[src/rtl/return_addr_stack.sv]
// Return-address stack: LIFO of PC return addresses with a registered pop
// result, a one-cycle valid strobe, occupancy status and sticky error flags.
module return_addr_stack #(
   parameter int unsigned word_size = 8,
   parameter int unsigned depth     = 8,
   parameter int unsigned ptr_size  = 3
) (
   input  logic                  clk,
   input  logic                  rst,
   input  logic [word_size-1:0]  data_in,
   input  logic                  push,
   input  logic                  pop,
   input  logic                  clr_err,
   output logic [word_size-1:0]  top,
   output logic [word_size-1:0]  ret_addr,
   output logic                  ret_valid,
   output logic [ptr_size:0]     count,
   output logic                  empty,
   output logic                  full,
   output logic                  overflow,
   output logic                  underflow
);

   localparam int unsigned cnt_w = ptr_size + 1;

   logic [word_size-1:0] mem_q [depth];
   logic [word_size-1:0] mem_d [depth];
   logic [cnt_w-1:0]     count_q, count_d;
   logic [word_size-1:0] ret_addr_q, ret_addr_d;
   logic                 ret_valid_q, ret_valid_d;
   logic                 overflow_q, overflow_d;
   logic                 underflow_q, underflow_d;

   logic                 is_empty, is_full;
   logic [ptr_size-1:0]  top_idx;
   logic [ptr_size-1:0]  push_idx;
   logic [word_size-1:0] top_val;

   // Status decode and top-of-stack read from registered storage
   always_comb begin
      is_empty = (count_q == '0);
      is_full  = (count_q == cnt_w'(depth));
      top_idx  = ptr_size'(count_q - cnt_w'(1));
      push_idx = ptr_size'(count_q);
      top_val  = is_empty ? '0 : mem_q[top_idx];
   end

   // Next-state decode of {push,pop}
   always_comb begin
      mem_d       = mem_q;
      count_d     = count_q;
      ret_addr_d  = ret_addr_q;
      ret_valid_d = 1'b0;
      overflow_d  = clr_err ? 1'b0 : overflow_q;
      underflow_d = clr_err ? 1'b0 : underflow_q;

      unique case ({push, pop})
         2'b10: begin
            if (is_full) begin
               overflow_d = 1'b1;
            end else begin
               mem_d[push_idx] = data_in;
               count_d         = count_q + cnt_w'(1);
            end
         end
         2'b01: begin
            if (is_empty) begin
               underflow_d = 1'b1;
            end else begin
               ret_addr_d  = top_val;
               ret_valid_d = 1'b1;
               count_d     = count_q - cnt_w'(1);
            end
         end
         2'b11: begin
            // Replace: return then call in one cycle; on empty it degrades to a push
            if (is_empty) begin
               mem_d[push_idx] = data_in;
               count_d         = cnt_w'(1);
               underflow_d     = 1'b1;
            end else begin
               ret_addr_d      = top_val;
               ret_valid_d     = 1'b1;
               mem_d[top_idx]  = data_in;
            end
         end
         default: begin
         end
      endcase

      if (rst) begin
         mem_d       = mem_q;
         count_d     = '0;
         ret_addr_d  = '0;
         ret_valid_d = 1'b0;
         overflow_d  = 1'b0;
         underflow_d = 1'b0;
      end
   end

   // Control and result registers (reset folded into next-state logic)
   always_ff @(posedge clk) begin
      count_q     <= count_d;
      ret_addr_q  <= ret_addr_d;
      ret_valid_q <= ret_valid_d;
      overflow_q  <= overflow_d;
      underflow_q <= underflow_d;
   end

   // Entry storage, not reset
   always_ff @(posedge clk) begin
      mem_q <= mem_d;
   end

   assign top       = top_val;
   assign ret_addr  = ret_addr_q;
   assign ret_valid = ret_valid_q;
   assign count     = count_q;
   assign empty     = is_empty;
   assign full      = is_full;
   assign overflow  = overflow_q;
   assign underflow = underflow_q;

endmodule

[config.mk]
export PLATFORM = asap7
export DESIGN_NAME = return_addr_stack
export DESIGN_NICKNAME = d
export VERILOG_FILES = /design/src/rtl/return_addr_stack.sv
export SDC_FILE = /design/constraint.sdc
export NUM_CORES = 1
export LEC_CHECK = 0
export BUFFER_PORTS_ARGS = -buffer_cell BUFx2_ASAP7_75t_R
export CAP_MARGIN = 20
export CORE_UTILIZATION = 35
export CORNER = TC
export DETAILED_ROUTE_END_ITERATION = 16
export REMOVE_ABC_BUFFERS = 1
export SLEW_MARGIN = 20
export SYNTH_ARGS = -nofsm -noshare
export SYNTH_HDL_FRONTEND = slang
export SYNTH_SLANG_ARGS = --single-unit
export TNS_END_PERCENT = 100
[constraint.sdc]
# times in ps, capacitances in fF
create_clock -name clk -period 282 [get_ports clk]
set_clock_uncertainty 20 [all_clocks]
set_input_delay 56.4 -clock clk [delete_from_list [all_inputs] [get_ports clk]]
set_output_delay 56.4 -clock clk [all_outputs]
set_load 3 [all_outputs]
* Yosys cells after proc, flatten, opt, wreduce, memory -nomap -nowiden *
Index checks and enable logic that the tools add are counted.

word-level totals
  RAM bits = 0
  latch bits = 0
  bits of input ports = 13
  flip-flop bits (word level) = 79
  bits in read-only memories = 0
  logic and storage cells = 65
  output and inout port bits = 25
  memories kept = 0

operators by class
  bitwise gates (word level) = 5
  shift operators = 0
  divide/modulo/power cells = 0
  add/sub/neg operators = 2
  equality and inequality tests = 7
  $lt $le $gt $ge = 4
  multiplexer cells = 24
  multiply operators = 0
  reductions and logical operators = 10

operator list
  cell                                                       count
  bitwise mux 64 bit                                         2
  2-to-1 mux 64 bit                                          2
  one-hot mux 64 bit (2 select lines)                        1
  demux 8 bit (select 3 bit)                                 2
  2-to-1 mux 8 bit                                           5
  binary-select mux 8 bit (select 3 bit)                     1
  2-to-1 mux 4 bit                                           3
  one-hot mux 4 bit (3 select lines)                         1
  greater-or-equal comparator 4 bit (second input constant)  2
  < comparator 4 x 1 -> 1 bit (second input constant)        2
  inverter 3 -> 4 bit                                        2
  2-to-1 mux 1 bit                                           7
  != test 2 bit (second input constant)                      3
  adder 4 x 1 -> 4 bit (second input constant)               1
  equality test 2 bit (second input constant)                2
  equality test 4 bit (second input constant)                1
  logical NOT 4 bit                                          1
  AND reduction 4 bit                                        1
  OR reduction 2 bit                                         2
  subtractor 4 x 1 -> 4 bit (second input constant)          1
  inverter 1 bit                                             3
  AND reduction 3 bit                                        1
  nonzero test 3 bit                                         1
  equality test 2 x 1 -> 1 bit (second input constant)       1
  other kinds (3)                                            4

* Logic depth before layout (Yosys ltp) *
Gate-level depths: netlist of the first run.

  depth in word-level cells = 9
  depth in mapped cells = 9
  mapped depth without buffers = 6

* Least setup slack after synthesis of the first run *
No wires, ideal clock.

  path kind = register -> output
  from = register count_q[1] (netlist: count[1])
  to = output top[0]
  path buffers = 2
  arrival time = 256.0 ps
  path slack = -50.4 ps
  stages on the path, launching flop included = 8
  path through = DFFHQNx1 > INVx1 > BUFx4f > BUFx2 > AND2x2 > OA33x2 > OA211x2 > INVx1

on the way
  word-level cells in the longest chain between the ends = 6

ends and longest elaborated chain
  what                                                 RTL line  source
  start, declared                                      28        logic [cnt_w-1:0] count_q, count_d;
  start signal, assigned                               103       count_q <= count_d;
  subtractor 4 x 1 -> 4 bit                            --
  inverter 3 -> 4 bit (not written as such)            45        top_val = is_empty ? '0 : mem_q[top_idx];
  binary-select mux 8 bit (select 3 bit)               45
  2-to-1 mux 8 bit (not written as such) (2 in a row)  45
  2-to-1 mux 8 bit (*)                                 45
  end, declared                                        14        output logic [word_size-1:0] top,

Mark *: on every way between the ends. The rest lies on a longest branch, timed or not. The select of a mux whose other input is x is not followed.

* Final worst setup path of the first run *
  from = register count_q[1] (netlist: count[1])
  to = output top[4]

The elaborated chain is that of the path after synthesis.

==> results of run 1 <==
## registers in the layout, indices dropped and copies added, names as in the netlist
signal     count
underflow      1
ret_addr       8
mem_q         64
overflow       1
count          4
ret_valid      1
## final cells by class
class / instances / area [sq um] / share of cell area [%]
multi-input cells: 305 / 32.2 / 42.6
flip-flops and latches: 79 / 23.0 / 30.4
repair buffers: 134 / 14.5 / 19.1
well taps: 94 / 2.74 / 3.62
clock buffers: 14 / 1.55 / 2.04
inverters: 29 / 1.49 / 1.97
clock inverters: 2 / 0.146 / 0.193
## logic make-up after synthesis
kind of cell / share of synthesized area (%)
flip-flops: 39.6
XOR/XNOR: 0.576
AO/OA/AOI/OAI: 28.2
AND/OR/NAND/NOR: 23.1
buffers and inverters: 8.54
## worst max-delay path, stage by stage (launching register included)
cell and delay (ps):
DFFHQNx1 68, INVx2 21, OR3x1 36, BUFx3 26
OR2x2 24, OA211x2 42, INVx2 11, BUFx6f 17
## routing by layer
layer | share of wire, % | up-vias | global-route usage (%)
M4 | 8.4 | 26 | 2.49
M7 | 0 | - | 0
M3 | 49 | 226 | 14.5
M5 | 1.9 | 0 | 1.72
M1 | - | 1734 | -
M6 | 0 | 0 | 0
M2 | 40 | 2434 | 17.0
## how the worst max path moves through the flow
| stage | cells past startpoint | start | to |
|---|---|---|---|
| floorplan | 5 | count[1] | mem_q[32] |
| global placement | 8 | count[0] | top[5] |
| detailed placement | 8 | count[0] | top[5] |
| CTS | 7 | count[1] | top[0] |
| global route | 8 | count[0] | top[5] |
| finish | 7 | count[1] | top[4] |
## layout by cell type, fill, tap and decap left out, types with 3 or more instances in the layout
master	instances
NAND2x1	42
BUFx4	9
AND2x2	31
OA21x2	61
NAND2x2	25
OA33x2	5
BUFx6f	47
OR2x2	7
OR4x1	5
AO21x2	3
AO21x1	42
INVx2	8
OR3x1	16
OA211x2	11
DFFHQNx1	79
BUFx3	56
INVx1	19
AND3x1	7
AOI21x1	20
BUFx2	30
AO211x2	3
AND2x4	9
## through the flow
stage	util (%)	hold slack, ps
after floorplan	-	31.1
final	46.4	3.73
after CTS	44.2	2.11
after detailed placement	41.1	43.9
after global placement	41.1	44.2
after global routing	46.4	0.251
## what timing repair did
action / CTS / global route
pin swaps: 11 / 20
resized for setup: 57 / 68
endpoints found under the setup margin: 79 / 91
hold buffers: 1 / 0
cloned: 4 / 4
endpoints found under the hold margin: 2 / 0
setup buffers: 12 / 14
## report_power, final
part	switching, W	total [W]	internal, W	leakage (nW)
sequential	0.0000853	0.000606	0.000521	17.6
clock	0.000113	0.000213	0.000100	2.05
combinational	0.000245	0.000622	0.000377	60.9
total	0.000443	0.00144	0.000998	80.6
==> summary.txt, run 1 <==
Synth
  – Cell accounting for the most synthesized area: DFFHQNx1
  – Top-count cell post-synth: DFFHQNx1
  – Synth area leaders: DFFHQNx1 (40%), OA21x2 (11%), NAND2x1 (9.8%)
  – Ys flop type: DFFHQNx1
  – Top cell type's share of synthesized area: about two fifths
  – Share of flip-flops with an asynchronous set or reset: 0%
  – Synthesized flop and latch total: just under 80
  – Synth Instances: about 450
  – Mean post-synth cell area: about 0.13 sq um
  – Synth top cells by count: DFFHQNx1 (79), NAND2x1 (65), OA21x2 (61)
  – Netlist cell types: 36
  – Register area share after synthesis: approximately two fifths
  – Yosys warnings: 1
  – Synthesized area: 58.2 sq um

Floorplanning
  – Floorplan Core Area: between 150 and 200 sq um
  – Row count: 47
  – Boundary Pins: 38
  – Die Area: around 220 sq um
  – Chip Width: about 15 microns
  – Die height: 14.9 microns
  – Starting density of the core: between 30% and 40%

Drt
  – Routed wl M3: about 670 microns
  – DRC: 0
  – Routed vias/inst: a little under 7
  – Routed wl M4: between 100 and 150 microns
  – WL M2: about 550 microns
  – DR WL/cell: about 2.1 microns
  – Drt first pass iters: 4
  – Final wirelength: about 1400 microns
  – DRT antenna net count: 0
  – Total vias in the final route: between 4,000 and 5,000
  – Detailed Route Iter0 Violations: 95

Timing
  – Final Cycle Share: 137%
  – Max Transition Viols Final: 0
  – RSZ-0062 raised after global routing: true
  – Worst-Margin Slew: between 60 and 70 ps
  – Fin. Hold Viols: 0
  – Headroom to the max-slew limit: roughly 80%
  – # setup viols final: 89
  – Setup ws final: -106 ps
  – Achievable clock frequency: around 2600 MHz
  – Fin crit period: between 300 and 400 ps
  – Setup_tns: -3577 ps

Layout
  – Area grow syn2layout: 30.0%
  – Non-filler cells, final: about 660
  – Share of cells above drive strength 1: ~57%
  – Finished Cell Area: 75.7 sq um
  – # fillers: ~800
  – Antenna Cells: 0
  – Nets: approximately 570

Global routing
  – First-pass GRT wire length: 2060 microns
  – Vias in the first global route: roughly 4,000
  – GRT Total Usage: 7.34%
  – Largest net degree at the start of global routing: 27
  – Remaining Overflow, GRT: 0

Hold path
  – HP Class: in -> reg
  – Hold depth: 2
  – Hold_sp: data_in[1]
  – Hold Path End: mem_q[49]

Placement
  – Placed Cells: 612
  – RD Place Congestion: 0.559
  – Dpl hpwl: approximately 890 microns
  – Input/output buffers: 37
  – Placed Instance Area: between 60 and 70 sq um
  – Pre-CTS setup slack: -40.2 ps

Clocking
  – CTS buffer count: 9
  – Total clock sinks: ~80
  – Largest buffer count on any clock path: 2
  – Clk pin slew, worst setup/hold paths: ~25 ps
  – CTS root buf: BUFx4
  – CTS tree: built
  – H-tree levels: 3
  – Clk Latency, worst-skew pair: 64 ps

Worst setup path
  – R2R Path End: mem_q[48]
  – FF-to-FF Start: count[1]
  – Worst setup EP type: output pin
  – Flop2flop setup slack: -67 ps
  – CP Launch Type: flop
  – R2R depth: 11
  – CP arrival: 311 ps
  – Critical path class: reg -> out
  – Critical Path Fanout Max: 4
  – WP data required: approximately 210 ps

Job
  – Max-cap violation count: 0

Pwr
  – Power Density: between 15,000 and 20,000 mW/mm^2
  – Static leakage: 80.6 nW
  – Final Power: around 0.0014 W
  – Max VDD drop: around 4500 uV

Status
  – Violated checks: negative setup slack
  – Status: complete, but fails checks
Power figures use the tool's default switching activity.
==> run 2, diff against run 1 <==
- CTS_CLUSTER_DIAMETER: default -> 10
- SKIP_CTS_REPAIR_TIMING: default -> 1
- SLEW_MARGIN: 20 -> default
==> summary.txt, run 2 (same netlist as run 1, synthesis figures left out) <==
Worst setup path
  – CP Launch Type: flop
  – Largest stage delay on the critical path: just under 70 ps
  – Critical Path Fanout Max: 26
  – Crit path buf inv count: 3
  – R2R Path End: mem_q[25]
  – Critical Path Slowest Stage Cell: DFFHQNx1
  – Worst setup EP type: output pin
  – CP arrival: between 300 and 400 ps
  – Cell family contributing the most delay on the critical path: compound AO/OA/AOI/OAI gates
  – Flop2flop setup slack: -37 ps
  – WP data required: 206 ps
  – FF-to-FF Start: count[2]
  – Critical path capture point: top[4]
  – Worst Setup SP: count[1]
  – Most used cell, CP: AO21x1
  – Critical path class: reg -> out
  – Critical Path, Cell by Cell: BUFx6f -> AND2x2 -> AO21x1 -> AO21x1 -> OA211x2 -> INVx1 -> BUFx3
  – Cell count along the critical path: 7
  – R2R depth: 8

Drt
  – DR WL/cell: around 2.1 microns
  – Drt first pass iters: 3
  – DRC: 0
  – Routed vias/inst: a little under 7
  – Detailed Route Iter0 Violations: around 110
  – WL M2: about 550 microns
  – Routed wl M3: approximately 640 microns
  – Total vias in the final route: 4,375
  – DRT antenna net count: 0
  – Routed wl M4: about 130 microns
  – Final wirelength: around 1300 microns

Layout
  – Finished Core Util: ~45%
  – Area of the multi-input gates: 31.2 sq um
  – Largest register FFs: 64
  – Commonest non-fill, non-tap cells in the layout: DFFHQNx1 (79), OA21x2 (61), BUFx3 (52)
  – FF+latch area: 23.0 sq um
  – Finished Cell Area: 73.2 sq um
  – Area grow syn2layout: 25.8%
  – Top reg by flops: mem_q
  – Leading cell type in the layout, fill and taps excluded: DFFHQNx1
  – Share of cells above drive strength 1: between 50% and 60%
  – Antenna Cells: 0
  – # fillers: ~800
  – Nets: approximately 560

Floorplanning
  – Floorplan Core Area: between 150 and 200 sq um
  – Chip Width: approximately 15 microns
  – Starting density of the core: between 30% and 40%
  – Die Area: ~220 sq um
  – Row count: 47
  – Die height: about 15 microns
  – Boundary Pins: 38

Timing
  – Max Transition Viols Final: 0
  – # setup viols final: 84
  – Headroom to the max-slew limit: between 80% and 90%
  – Fin. Hold Viols: 0
  – Achievable clock frequency: 2540 MHz
  – Final Cycle Share: 140%
  – RSZ-0062 raised after global routing: true
  – Setup ws final: -112 ps
  – Hold WS: between 4 and 5 ps
  – Worst-Margin Slew: 52.2 ps
  – Fin crit period: just under 400 ps

Clocking
  – Total clock sinks: 79
  – Largest buffer count on any clock path: 2
  – CTS tree: built
  – CTS root buf: BUFx4
  – Clk Latency, worst-skew pair: approximately 65 ps
  – H-tree levels: 3
  – Clk pin slew, worst setup/hold paths: 25 ps
  – CTS buffer count: 9

Hold path
  – HP Class: in -> reg

Placement
  – Input/output buffers: 37
  – Pre-CTS setup slack: -40.2 ps
  – Dpl hpwl: 890 microns
  – RD Place Congestion: 0.559
  – Placed Instance Area: 67.0 sq um

Global routing
  – Vias in the first global route: 3,825
  – Remaining Overflow, GRT: 0
  – Largest net degree at the start of global routing: 27
  – First-pass GRT wire length: 1940 microns
  – GRT Total Usage: under 10%

Job
  – Max-cap violation count: 0

Status
  – Violated checks: negative setup slack
  – Status: complete, but fails checks

Pwr
  – Static leakage: around 76 nW
  – Final Power: ~0.0014 W
  – Max VDD drop: 4290 uV
  – Power Density: between 15,000 and 20,000 mW/mm^2
[run 2: cell types whose count changed in the layout (fill, tap and decap cells not counted), moves of 3 or more]
cell / before / now
BUFx4f: 1 / 4
AND2x2: 31 / 38
NAND2x1: 42 / 50
NAND2x2: 25 / 17
BUFx3: 56 / 52
BUFx6f: 47 / 37
AND2x4: 9 / 2
[run 2: power breakdown]
group	switching [W]	leakage [nW]	internal, W
sequential	0.0000804	17.6	0.000521
clock	0.000113	2.05	0.000100
combinational	0.000238	56.1	0.000357
total	0.000432	75.8	0.000978
[run 2: per-stage QoR]
step / std cells / setup TNS, ps
4_1_cts: 628 / -2369
6_report: 647 / -2833
3_3_place_gp: 612 / -1368
3_5_place_dp: 612 / -1383
2_1_floorplan: 413 / -15723
5_1_grt: 647 / -3411
[run 2: routing by layer]
metal / track usage, % / part of all wire, % / vias up
M6: 0 / 0 / 0
M1: - / - / 1714
M4: 2.45 / 9.4 / 28
M5: 1.72 / 1.9 / 0
M7: 0 / 0 / -
M2: 16.1 / 41 / 2407
M3: 13.3 / 48 / 226
[run 2: worst min-delay path by stage]
stage          startpoint  slack [ps]   endpoint  cells past startpoint
6_report       data_in[4]           4  mem_q[52]                      2
4_1_cts           clr_err          -6  underflow                      3
5_1_grt        data_in[0]         0.3  mem_q[16]                      2
2_1_floorplan         rst          31   count[1]                      1
3_3_place_gp    mem_q[33]          44  mem_q[33]                      2
3_5_place_dp    mem_q[40]          44  mem_q[40]                      2
[run 2: layout make-up]
cell class                 instances  share of cell area (%)
clock buffer                      14                    2.11
clock inverter                     2                   0.199
inverter                          29                    2.01
multi-input combinational        305                    42.6
sequential                        79                    31.5
tap                               94                    3.75
timing repair buffer             124                    17.8
[run 2: worst register-to-register path, stage by stage, from the launching register on]
cell	delay, ps
DFFHQNx1	66
BUFx3	35
BUFx6f	24
BUFx6f	18
OR3x1	33
OR4x1	44
BUFx3	30
NAND2x1	15
OA21x2	23
==> run 3, diff against run 2 <==
- CELL_PAD_IN_SITES_DETAIL_PLACEMENT: default -> 2
- CELL_PAD_IN_SITES_GLOBAL_PLACEMENT: default -> 2
- PLACE_DENSITY_LB_ADDON: default -> 0.1
==> summary.txt, run 3 (same netlist as run 1, synthesis figures left out) <==
Floorplanning
  – Row count: 47
  – Boundary Pins: 38
  – Starting density of the core: between 30% and 40%
  – Chip Width: approximately 15 microns
  – Floorplan Core Area: around 160 sq um
  – Die height: about 15 microns
  – Die Area: roughly 220 sq um

Hold path
  – HP Class: in -> reg
  – Hold depth: 2
  – Hold_sp: data_in[4]
  – Hold Path End: mem_q[52]

Pwr
  – Clock Power Share: roughly a fifth
  – Int Power: between 0.001 and 0.0015 W
  – Static leakage: between 70 and 80 nW
  – Comb pwr share: around two fifths
  – P_sw: 0.000448 W
  – Sw Share: a little under a third
  – Power Density: roughly 20,000 mW/mm^2
  – Sequential share of power: about 41%
  – Max VDD drop: ~4600 uV

Drt
  – Drt first pass iters: 2
  – DRC: 0
  – Final wirelength: between 1000 and 1500 microns
  – Detailed Route Iter0 Violations: 79
  – DR WL/cell: 2.31 microns
  – Routed vias/inst: around 6.6
  – DRT antenna net count: 0
  – Total vias in the final route: 4,306

Global routing
  – GRT Total Usage: under 10%
  – Remaining Overflow, GRT: 0
  – First-pass GRT wire length: around 2200 microns
  – Vias in the first global route: 4,190
  – Largest net degree at the start of global routing: 34

Placement
  – Dpl hpwl: 1040 microns
  – Pre-CTS setup slack: -38.3 ps
  – Input/output buffers: 37
  – RD Place Congestion: ~0.54

Clocking
  – CTS root buf: BUFx4
  – CTS buffer count: 9
  – CTS tree: built
  – Total clock sinks: 79
  – H-tree levels: 3
  – Clk pin slew, worst setup/hold paths: 25 ps
  – Largest buffer count on any clock path: 2
  – Clk Latency, worst-skew pair: about 66 ps

Worst setup path
  – Critical path class: reg -> out
  – Flop2flop setup slack: -46 ps
  – WP data required: 206 ps
  – CP arrival: ~320 ps
  – Worst setup EP type: output pin
  – Most used cell, CP: AO21x1
  – Critical Path Fanout Max: 33
  – FF-to-FF Start: count[0]
  – Critical Path Slowest Stage Cell: DFFHQNx1
  – R2R depth: 9
  – R2R Path End: mem_q[38]
  – Worst Setup SP: count[1]
  – CP Launch Type: flop
  – Largest stage delay on the critical path: approximately 60 ps
  – Critical Path, Cell by Cell: BUFx10 -> AND2x2 -> AO21x1 -> AO21x1 -> OA211x2 -> INVx1 -> BUFx2

Layout
  – Area grow syn2layout: 28.0%
  – Finished Core Util: a little under half
  – Commonest non-fill, non-tap cells in the layout: DFFHQNx1 (79), OA21x2 (61), BUFx3 (47)
  – # fillers: 1,036
  – FF+latch area: about 23 sq um
  – Nets: roughly 560
  – Antenna Cells: 0
  – Area of the multi-input gates: about 31 sq um
  – Leading cell type in the layout, fill and taps excluded: DFFHQNx1
  – Share of cells above drive strength 1: a little over half
  – Top reg by flops: mem_q
  – Largest register FFs: between 60 and 70

Timing
  – Fin crit period: around 390 ps
  – Setup ws final: -109 ps
  – Final Cycle Share: 139%
  – Fin. Hold Viols: 0
  – Worst-Margin Slew: 59.4 ps
  – # setup viols final: 90
  – Headroom to the max-slew limit: 81.4%
  – RSZ-0062 raised after global routing: true
  – Achievable clock frequency: ~2600 MHz
  – Max Transition Viols Final: 0

Status
  – Status: complete, but fails checks
  – Violated checks: negative setup slack

Job
  – Max-cap violation count: 0
-- run 3: changes by cell type in the layout (fill, tap and decap cells not counted), moves of 2 or more --
cell	previous run	this run
BUFx2	32	35
BUFx24	0	2
BUFx3	52	47
BUFx6f	37	40
INVx1	20	25
INVx2	7	1
NAND2x1	50	46
NAND2x2	17	21
-- run 3: worst max-delay path by stage --
stage,end,slack (ps),depth (start not counted)
3_3_place_gp,top[0],-33,7
2_1_floorplan,mem_q[32],-257,5
3_5_place_dp,mem_q[34],-38,8
4_1_cts,top[0],-110,7
5_1_grt,top[0],-120,7
6_report,top[4],-109,7
-- run 3: layer usage --
layer	track usage, %	wire length (microns)
M7	0	0
M4	1.69	64
M3	16.0	737
M6	0	0
M5	2.18	27
M2	19.0	670
-- run 3: worst max-delay path: cells and delay by family (launching register included) --
family,cells,cell delay (ps)
compound gates,3,78
buf+inv,3,67
flops,1,60
simple gates,1,32
-- run 3: metrics by stage --
stage / hold WS [ps] / power (W) / cell area [sq um] / cells / setup TNS (ps)
after global routing: 0.253 / 0.00153 / 74.5 / 649 / -3598
after CTS: -6.28 / 0.00143 / 69.8 / 628 / -2643
final: 3.28 / 0.00148 / 74.5 / 649 / -3095
after floorplan: 31.1 / 0.000990 / 54.6 / 413 / -15723
after detailed placement: 44.5 / 0.00115 / 67.4 / 612 / -1790
after global placement: 44.2 / 0.00114 / 67.4 / 612 / -1533
-- run 3: cell type report --
type	count	share of cell area (%)
Multi-Input combinational cell	305	42.3
Timing Repair Buffer	126	17.9
Clock inverter	1	0.137
Sequential cell	79	30.9
Inverter	29	1.90
Clock buffer	15	3.15
Tap cell	94	3.68
-- run 3: power groups by stage --
stage                     Sequential (W)  Combinational [W]  Clock, W
after floorplan                 0.000611           0.000379         0
after global placement          0.000608           0.000536         0
after detailed placement        0.000609           0.000542         0
after CTS                       0.000594           0.000544  0.000289
after global routing            0.000612           0.000622  0.000299
final                           0.000604           0.000591  0.000288
